==> src/rtl/vga_timing_gen.sv <==
// rtl/vga_timing_gen.sv - VGA raster timing and pixel address generator
// Sync and blanking are delayed so they line up with the decoder's pixel values.
module vga_timing_gen #(
    parameter int H_VISIBLE       = 640,
    parameter int H_FRONT         = 16,
    parameter int H_SYNC          = 96,
    parameter int H_BACK          = 48,
    parameter int V_VISIBLE       = 480,
    parameter int V_FRONT         = 10,
    parameter int V_SYNC          = 2,
    parameter int V_BACK          = 33,
    parameter int X_BITS          = 10,
    parameter int Y_BITS          = 10,
    parameter int CLK_DIV         = 1,
    parameter int PIPE_DEPTH      = 0,
    parameter int SYNC_ACTIVE_LOW = 1
) (
    input  logic              clk,
    input  logic              reset,
    output logic              pixel_tick,
    output logic [X_BITS-1:0] pixel_x_target_next,
    output logic [Y_BITS-1:0] pixel_y_target_next,
    input  logic              pixel_value_next_R,
    input  logic              pixel_value_next_G,
    input  logic              pixel_value_next_B,
    output logic              vga_r,
    output logic              vga_g,
    output logic              vga_b,
    output logic              h_sync,
    output logic              v_sync,
    output logic              frame_start,
    output logic [15:0]       frame_count
);
    localparam int H_TOTAL = H_VISIBLE + H_FRONT + H_SYNC + H_BACK;
    localparam int V_TOTAL = V_VISIBLE + V_FRONT + V_SYNC + V_BACK;

    localparam logic [X_BITS-1:0] H_LAST   = X_BITS'(H_TOTAL - 1);
    localparam logic [X_BITS-1:0] H_VIS    = X_BITS'(H_VISIBLE);
    localparam logic [X_BITS-1:0] HS_START = X_BITS'(H_VISIBLE + H_FRONT);
    localparam logic [X_BITS-1:0] HS_END   = X_BITS'(H_VISIBLE + H_FRONT + H_SYNC);
    localparam logic [Y_BITS-1:0] V_LAST   = Y_BITS'(V_TOTAL - 1);
    localparam logic [Y_BITS-1:0] V_VIS    = Y_BITS'(V_VISIBLE);
    localparam logic [Y_BITS-1:0] VS_START = Y_BITS'(V_VISIBLE + V_FRONT);
    localparam logic [Y_BITS-1:0] VS_END   = Y_BITS'(V_VISIBLE + V_FRONT + V_SYNC);
    localparam logic [3:0]        DIV_LAST = 4'(CLK_DIV - 1);
    localparam logic              SYNC_IDLE = (SYNC_ACTIVE_LOW != 0);

    logic [3:0]        r_div;
    logic [X_BITS-1:0] r_h;
    logic [Y_BITS-1:0] r_v;
    logic              r_vga_r;
    logic              r_vga_g;
    logic              r_vga_b;
    logic              r_h_sync;
    logic              r_v_sync;
    logic              r_frame_start;
    logic [15:0]       r_frame_count;

    logic              w_tick;
    logic              w_h_last;
    logic              w_wrap;
    logic              w_active;
    logic              w_hs;
    logic              w_vs;
    logic [2:0]        w_flags_dly;

    assign w_tick   = (r_div == DIV_LAST);
    assign w_h_last = (r_h == H_LAST);
    assign w_wrap   = w_h_last && (r_v == V_LAST);

    always_ff @(posedge clk or posedge reset) begin
        if (reset) begin
            r_div <= '0;
        end else if (w_tick) begin
            r_div <= '0;
        end else begin
            r_div <= r_div + 4'd1;
        end
    end

    always_ff @(posedge clk or posedge reset) begin
        if (reset) begin
            r_h <= '0;
            r_v <= '0;
        end else if (w_tick) begin
            if (w_h_last) begin
                r_h <= '0;
                r_v <= (r_v == V_LAST) ? '0 : r_v + 1'b1;
            end else begin
                r_h <= r_h + 1'b1;
            end
        end
    end

    assign w_active = (r_h < H_VIS) && (r_v < V_VIS);
    assign w_hs     = (r_h >= HS_START) && (r_h < HS_END);
    assign w_vs     = (r_v >= VS_START) && (r_v < VS_END);

    // {active, hs, vs} held back by the decoder's latency so all three meet its pixel
    generate
        if (PIPE_DEPTH == 0) begin : g_no_pipe
            assign w_flags_dly = {w_active, w_hs, w_vs};
        end else begin : g_pipe
            logic [2:0] r_pipe [PIPE_DEPTH];
            always_ff @(posedge clk or posedge reset) begin
                if (reset) begin
                    for (int i = 0; i < PIPE_DEPTH; i++) begin
                        r_pipe[i] <= '0;
                    end
                end else if (w_tick) begin
                    r_pipe[0] <= {w_active, w_hs, w_vs};
                    for (int i = 1; i < PIPE_DEPTH; i++) begin
                        r_pipe[i] <= r_pipe[i-1];
                    end
                end
            end
            assign w_flags_dly = r_pipe[PIPE_DEPTH-1];
        end
    endgenerate

    always_ff @(posedge clk or posedge reset) begin
        if (reset) begin
            r_vga_r  <= 1'b0;
            r_vga_g  <= 1'b0;
            r_vga_b  <= 1'b0;
            r_h_sync <= SYNC_IDLE;
            r_v_sync <= SYNC_IDLE;
        end else if (w_tick) begin
            r_vga_r  <= w_flags_dly[2] & pixel_value_next_R;
            r_vga_g  <= w_flags_dly[2] & pixel_value_next_G;
            r_vga_b  <= w_flags_dly[2] & pixel_value_next_B;
            r_h_sync <= w_flags_dly[1] ^ SYNC_IDLE;
            r_v_sync <= w_flags_dly[0] ^ SYNC_IDLE;
        end
    end

    // The wrap out of reset is not a real frame boundary, so only counter wraps pulse.
    always_ff @(posedge clk or posedge reset) begin
        if (reset) begin
            r_frame_start <= 1'b0;
            r_frame_count <= '0;
        end else begin
            r_frame_start <= w_tick && w_wrap;
            if (w_tick && w_wrap) begin
                r_frame_count <= r_frame_count + 16'd1;
            end
        end
    end

    assign pixel_tick          = w_tick;
    assign pixel_x_target_next = r_h;
    assign pixel_y_target_next = r_v;
    assign vga_r               = r_vga_r;
    assign vga_g               = r_vga_g;
    assign vga_b               = r_vga_b;
    assign h_sync              = r_h_sync;
    assign v_sync              = r_v_sync;
    assign frame_start         = r_frame_start;
    assign frame_count         = r_frame_count;
endmodule

==> config.mk <==
export PLATFORM = asap7
export DESIGN_NAME = vga_timing_gen
export DESIGN_NICKNAME = d
export VERILOG_FILES = /design/src/rtl/vga_timing_gen.sv
export SDC_FILE = /design/constraint.sdc
export NUM_CORES = 1
export LEC_CHECK = 0
export BUFFER_PORTS_ARGS = -buffer_cell BUFx2_ASAP7_75t_R
export CAP_MARGIN = 20
export CORE_MARGIN = 1
export CORE_UTILIZATION = 45
export CORNER = WC
export DETAILED_ROUTE_END_ITERATION = 16
export GPL_TIMING_DRIVEN = 0
export PLACE_DENSITY = 0.78
export SLEW_MARGIN = 10
export SYNTH_ARGS = -nofsm -noshare
export SYNTH_HDL_FRONTEND = slang
export SYNTH_SLANG_ARGS = --single-unit
==> constraint.sdc <==
# times in ps, capacitances in fF
create_clock -name clk -period 1260 [get_ports clk]
set_clock_uncertainty 5 [all_clocks]
set_input_delay 126 -clock clk [delete_from_list [all_inputs] [get_ports clk]]
set_output_delay 126 -clock clk [all_outputs]
set_load 2 [all_outputs]
==> results of run 1 <==
## routing by layer
metal | global-route usage | share of wire | vias to the layer above
M1 | - | - | 849
M2 | 0.142 | 0.36 | 1275
M3 | 0.133 | 0.49 | 127
M4 | 0.0210 | 0.086 | 32
M5 | 0.0278 | 0.054 | 0
M6 | 0 | 0 | 0
M7 | 0 | 0 | -
## cells in the final DEF, fill, tap and decap left out, drive strengths merged
cell type | netlist | layout
INV | 46 | 46
AO21 | 3 | 3
AND2 | 8 | 8
OA21 | 2 | 2
XNOR2 | 28 | 28
TIEHI | 1 | 46
NAND3 | 1 | 1
AND4 | 6 | 6
AO22 | 3 | 3
OR3 | 17 | 17
OR4 | 13 | 13
AND5 | 3 | 3
BUF | 5 | 61
DFFASRHQN | 46 | 46
NOR2 | 8 | 8
NAND2 | 5 | 5
XOR2 | 2 | 2
AO32 | 1 | 1
OR5 | 5 | 5
AND3 | 6 | 6
OA211 | 1 | 1
OR2 | 5 | 5
OAI21 | 6 | 6
## state kept, by name, indices dropped and copies added, names as in the netlist
| signal | cells |
|---|---|
| frame_count | 16 |
| r_div | 4 |
| vga_b | 1 |
| vga_g | 1 |
| frame_start | 1 |
| pixel_x_target_next | 10 |
| h_sync | 1 |
| pixel_y_target_next | 10 |
| vga_r | 1 |
| v_sync | 1 |
## metrics by stage
step | cells | hold WS, ps | power [mW] | cell area [um^2] | worst slack, ps
final | 386 | 47.0 | 0.0413 | 43.1 | 762
after global placement | 377 | 95.7 | 0.0230 | 41.9 | 745
after CTS | 386 | 45.3 | 0.0417 | 43.1 | 761
after floorplan | 266 | 90.9 | 0.0225 | 36.7 | 798
after global routing | 386 | 40.0 | 0.0429 | 43.1 | 748
after detailed placement | 378 | 96.8 | 0.0233 | 42.3 | 771
## worst max path at each step
stage                                       start                            endpoint  slack, ps
4_1_cts                        r_div[0]$_DFF_PP0_                          pixel_tick        761
6_report               frame_count[1]$_DFFE_PP0P_         frame_count[15]$_DFFE_PP0P_        762
2_1_floorplan  pixel_x_target_next[2]$_DFFE_PP0P_  pixel_y_target_next[7]$_DFFE_PP0P_        798
5_1_grt                        r_div[0]$_DFF_PP0_                          pixel_tick        748
3_3_place_gp                                reset                  h_sync$_DFFE_PP1P_        745
3_5_place_dp           frame_count[1]$_DFFE_PP0P_         frame_count[15]$_DFFE_PP0P_        771
## power groups by stage
stage          registers (mW)  logic (mW)  clock network (mW)
2_1_floorplan          0.0208     0.00179                   0
3_5_place_dp           0.0207     0.00260                   0
5_1_grt                0.0201     0.00283              0.0200
4_1_cts                0.0200     0.00261              0.0191
6_report               0.0200     0.00261              0.0186
3_3_place_gp           0.0208     0.00229                   0
## logic make-up (layout without fill, tap and decap cells)
| group | Yosys count | in the layout | synth area share |
|---|---|---|---|
| other | 1 | 46 | 0.00126 |
| XOR/XNOR | 30 | 30 | 0.144 |
| buffers and inverters | 51 | 107 | 0.0803 |
| AO/OA/AOI/OAI | 16 | 16 | 0.0517 |
| flip-flops | 46 | 46 | 0.503 |
| AND/OR/NAND/NOR | 77 | 77 | 0.220 |
## area by class of cell
cell class,instances,area [um^2]
Buffer,5,0.627
Clock buffer,8,0.816
Fill cell,418,32.5
Inverter,46,2.19
Multi-Input combinational cell,123,14.4
Sequential cell,46,17.4
Tap cell,64,1.87
Tie cell,46,2.01
Timing Repair Buffer,48,3.75
==> qor.yml, run 1 <==
num_io_pins: 48
netlist_top_cells_area: "DFFASRHQNx1 (50%), XNOR2x2 (6.9%), XNOR2x1 (6.6%)"
syn_avg_cell_area_um2: 0.157
r2r_start: "frame_count[1]$_DFFE_PP0P_"
reg2reg_to: "frame_count[15]$_DFFE_PP0P_"
gp_congestion: 0.564
yosysMostFrequentCell: "DFFASRHQNx1"
cellPowerDensity_nw_per_um2: 957
cts_max_path_buffers: 2
m2Wirelength_um: 214
cp-end-kind: "flip-flop"
setup_tns_ps: 0
final_nets: 326
max-vdd-ir-drop_mv: 0.412
start_kind: "flip-flop"
ys.warnings.count: 1
vias: 2283
synthTopCellsByCount: "DFFASRHQNx1 (46), INVx1 (45), OR3x1 (17), XNOR2x2 (15)"
postCtsSetupRepairBufs: 0
port_buffers: 47
antenna_left: 0
grt_max_degree: 28
finalHoldViolCount: 0
ys_types: 28
max-slew-margin-rel: 0.637
place_hpwl_um: 466
grt-ovfl-total: 0
drv_cap: 0
p_leak_nw: 512
cp_common_cell: "OR4x1"
clkPwrFrac: 0.451
vias_per_cell: 5.91
path_buf_inv: 0
wl_um: 591
rsz0062_at_grt: "no"
area_growth_pct: 24.3
slew_viol_final: 0
r2r_slack_ps: 762
core.rowCount: 32
wl_m3_um: 292
syn_area_um2: 34.7
routed-wl-m4_um: 51
fin_crit_sh: 0.395
grt.total_usage: 0.0659
initial_core_util: 0.459
cp_cell_sequence: "OR4x1, OR3x1, OR4x1, OR5x1, XNOR2x1"
rr_worst_depth: 5
numCtsBuffers: 5
die_area_um2: 116
crit_path_max_incr_delay_ps: 129
worst_slew_pin_slew_ps: 116
clk_pin_slew_ps: 61
diodes: 0
netSwitchingPower_mw: 0.0118
drtIter0Drc: 31
p_int_mw: 0.0289
cts-root-buf: "BUFx2"
clkLatencyLatePin_ps: 81
cp_max_fo: 8
synthCells: 221
cts_tree: "done"
grt_pass1_wl_um: 974
cts-resized-gates: 0
switching_share: 0.286
status: "finished clean"
ys_seq_area_frac: 0.503
crit_required_ps: 1309
synth_top_cell_by_area: "DFFASRHQNx1"
cts_sinks: 46
max_freq_mhz: 2010
post-route-util: 0.570
die_y_um: 10.8
ctsHoldBuffers: 0
synth-main-ff-cell: "DFFASRHQNx1"
drtPass1Iterations: 3
wl_per_cell_um: 1.53
synth-seq-cells: 46
grt_pass1_vias: 2175
critical_path.top_delay_family: "simple AND/OR/NAND/NOR gates"
hold_path.class: "input port to asynchronous set/reset pin"
cpMaxStageDelayCell: "DFFASRHQNx1"
setup_violations: 0
fin_crit_ps: 498
synth_top_area_share: 0.503
htree_levels: 2
cp.depth: 5
drc_errors: 0
die_w_um: 10.8
p_comb_frac: 0.063
async_reset_ff_frac: 1.00
core_um2: 75.6
crit_type: "flip-flop to flip-flop"
crit_arrival_ps: 547
layout-drive-gt1-share: 0.304
power.share.sequential: 0.486
Power figures use the tool's default switching activity.
==> inputs of run 2 (changes only) <==
PLACE_DENSITY = 0.8   (was 0.78)
clock period = 415 ps   (was 1260 ps; I/O delays follow)
==> qor.yml, run 2 (synthesized netlist as in run 1, its figures left out) <==
drtPass1Iterations: 4  # +1
violations: "negative setup slack"
core.rowCount: 32  # unchanged
multi_input_area_um2: 14.9  # +3.4%
ff_latch_area_um2: 17.4  # unchanged
drtIter0Drc: 38  # +23%
clkLatencyLatePin_ps: 83  # +2 ps
die_w_um: 10.8  # unchanged
final_nets: 364  # +12%
htree_levels: 2  # unchanged
fin_cells: 424  # +9.8%
crit_type: "flip-flop to flip-flop"
cts_max_path_buffers: 2  # unchanged
setup_tns_ps: -580  # -580 ps
critPathLaunch: "pixel_x_target_next[2]$_DFFE_PP0P_"
largest_register_ffs: 16  # unchanged
drv_cap: 0  # unchanged
crit_arrival_ps: 508  # -40 ps
dpl.cell_count: 378  # unchanged
slew_viol_final: 0  # unchanged
port_buffers: 47  # unchanged
grt_pass1_vias: 2356  # +8.3%
p_comb_frac: 0.064  # about the same
cts_tree: "done"
netSwitchingPower_mw: 0.0365  # +210%
start_kind: "flip-flop"
gp_congestion: 0.570  # +0.98%
cts_sinks: 46  # unchanged
grt_pass1_wl_um: 1060  # +8.9%
numCtsBuffers: 5  # unchanged
rsz0062_at_grt: "yes"
cellPowerDensity_nw_per_um2: 2720  # +180%
status: "finished, violations left"
setup_violations: 23  # +23
cts-root-buf: "BUFx2"
fin_crit_sh: 1.10  # +0.710
antenna_left: 0  # unchanged
die_y_um: 10.8  # unchanged
layout-drive-gt1-share: 0.386  # +0.0818
wl_per_cell_um: 1.57  # +2.3%
area_growth_pct: 33.0
grt_max_degree: 25  # -11%
fin_ws_ps: -43.5  # -806 ps
cp-end-kind: "flip-flop"
grt.total_usage: 0.0721  # +0.00617
power.total_mw: 0.126  # +200%
max-slew-margin-rel: 0.647  # +0.0102
r2r_start: "pixel_x_target_next[2]$_DFFE_PP0P_"
crit_required_ps: 464  # -845 ps
drc_errors: 0  # unchanged
diodes: 0  # unchanged
initial_core_util: 0.459  # unchanged
place_ws_ps: -72.8  # -844 ps
worst_slew_pin_slew_ps: 113  # -3.28 ps
p_leak_nw: 565  # +10%
num_io_pins: 48  # unchanged
finalHoldViolCount: 0  # unchanged
grt-ovfl-total: 0  # unchanged
cp_max_fo: 4  # -4
fill_cells: 396  # -5.3%
core_um2: 75.6  # unchanged
die_area_um2: 116  # unchanged
hold_path.class: "input port to asynchronous set/reset pin"
max-vdd-ir-drop_mv: 1.23  # +200%
clkPwrFrac: 0.452  # about the same
p_int_mw: 0.0884  # +210%
clk_pin_slew_ps: 61  # about the same
fin_crit_ps: 459  # -39.4 ps
switching_share: 0.291  # +0.00474
max_freq_mhz: 2180  # +8.6%
place_hpwl_um: 463  # -0.49%
wl_um: 664  # +12%
vias_per_cell: 5.89  # -0.39%
power.share.sequential: 0.483  # -0.003
final_common_cell: "BUFx2"
layout_common_cells: "BUFx2 (90), DFFASRHQNx1 (46), TIEHIx1 (46), INVx1 (44), OR3x1 (16)"
vias: 2498  # +9.4%
run 2: power groups by stage:
| stage | sequential, mW | clock, mW | combinational (mW) |
|---|---|---|---|
| after floorplan | 0.0628 | 0 | 0.00481 |
| after global placement | 0.0628 | 0 | 0.00618 |
| after detailed placement | 0.0628 | 0 | 0.00694 |
| after CTS | 0.0607 | 0.0577 | 0.00797 |
| after global routing | 0.0607 | 0.0602 | 0.00867 |
| final | 0.0607 | 0.0568 | 0.00808 |
run 2: worst max-delay path, cell delays in order, from the launching register on:
cell and delay, ps:
DFFASRHQNx1 107, OR3x1 50, OR5x1 91, OR4x2 85, OR3x1 49, XNOR2x2 44
run 2: what timing repair did:
action | CTS | global route
setup endpoints to repair | 32 | 26
setup buffers | 19 | 10
endpoints found under the hold margin | 26 | 0
hold buffers | 8 | 0
pin swaps | 9 | 6
resized for setup | 6 | 1
cloned | 2 | 0
run 2: final timing paths:
check,endpoint,slack (ps),cells after the start
worst max-delay path,pixel_y_target_next[7]$_DFFE_PP0P_,-44,5
max in group asynchronous,h_sync$_DFFE_PP1P_,269,5
worst max register to register,pixel_y_target_next[7]$_DFFE_PP0P_,-44,5
worst min register to register,frame_count[15]$_DFFE_PP0P_,95,2
min in group clk,vga_b$_DFFE_PP0P_,23,4
worst min-delay path,frame_count[11]$_DFFE_PP0P_,21,4
run 2: routing by layer:
| metal | track usage | share of wire | vias up | routed length [um] |
|---|---|---|---|---|
| M6 | 0 | 0 | 0 | 0 |
| M7 | 0 | 0 | - | 0 |
| M2 | 0.142 | 0.32 | 1390 | 215 |
| M4 | 0.0253 | 0.099 | 34 | 66 |
| M1 | - | - | 930 | - |
| M5 | 0.0278 | 0.051 | 0 | 34 |
| M3 | 0.157 | 0.52 | 144 | 347 |
run 2: cell type report:
class	instances	share of cell area
Multi-Input combinational cell	125	0.323
Sequential cell	46	0.378
Inverter	46	0.0474
Buffer	4	0.00790
Timing Repair Buffer	85	0.142
Tap cell	64	0.0404
Tie cell	46	0.0436
Clock buffer	8	0.0177
run 2: per-stage QoR:
step | util | hold slack, ps | area, um^2
after CTS | 0.603 | 18.7 | 45.6
after floorplan | - | 45.9 | 36.7
after global routing | 0.611 | 18.2 | 46.1
final | 0.611 | 21.1 | 46.1
after detailed placement | 0.560 | 71.4 | 42.3
after global placement | 0.556 | 71.4 | 42.0
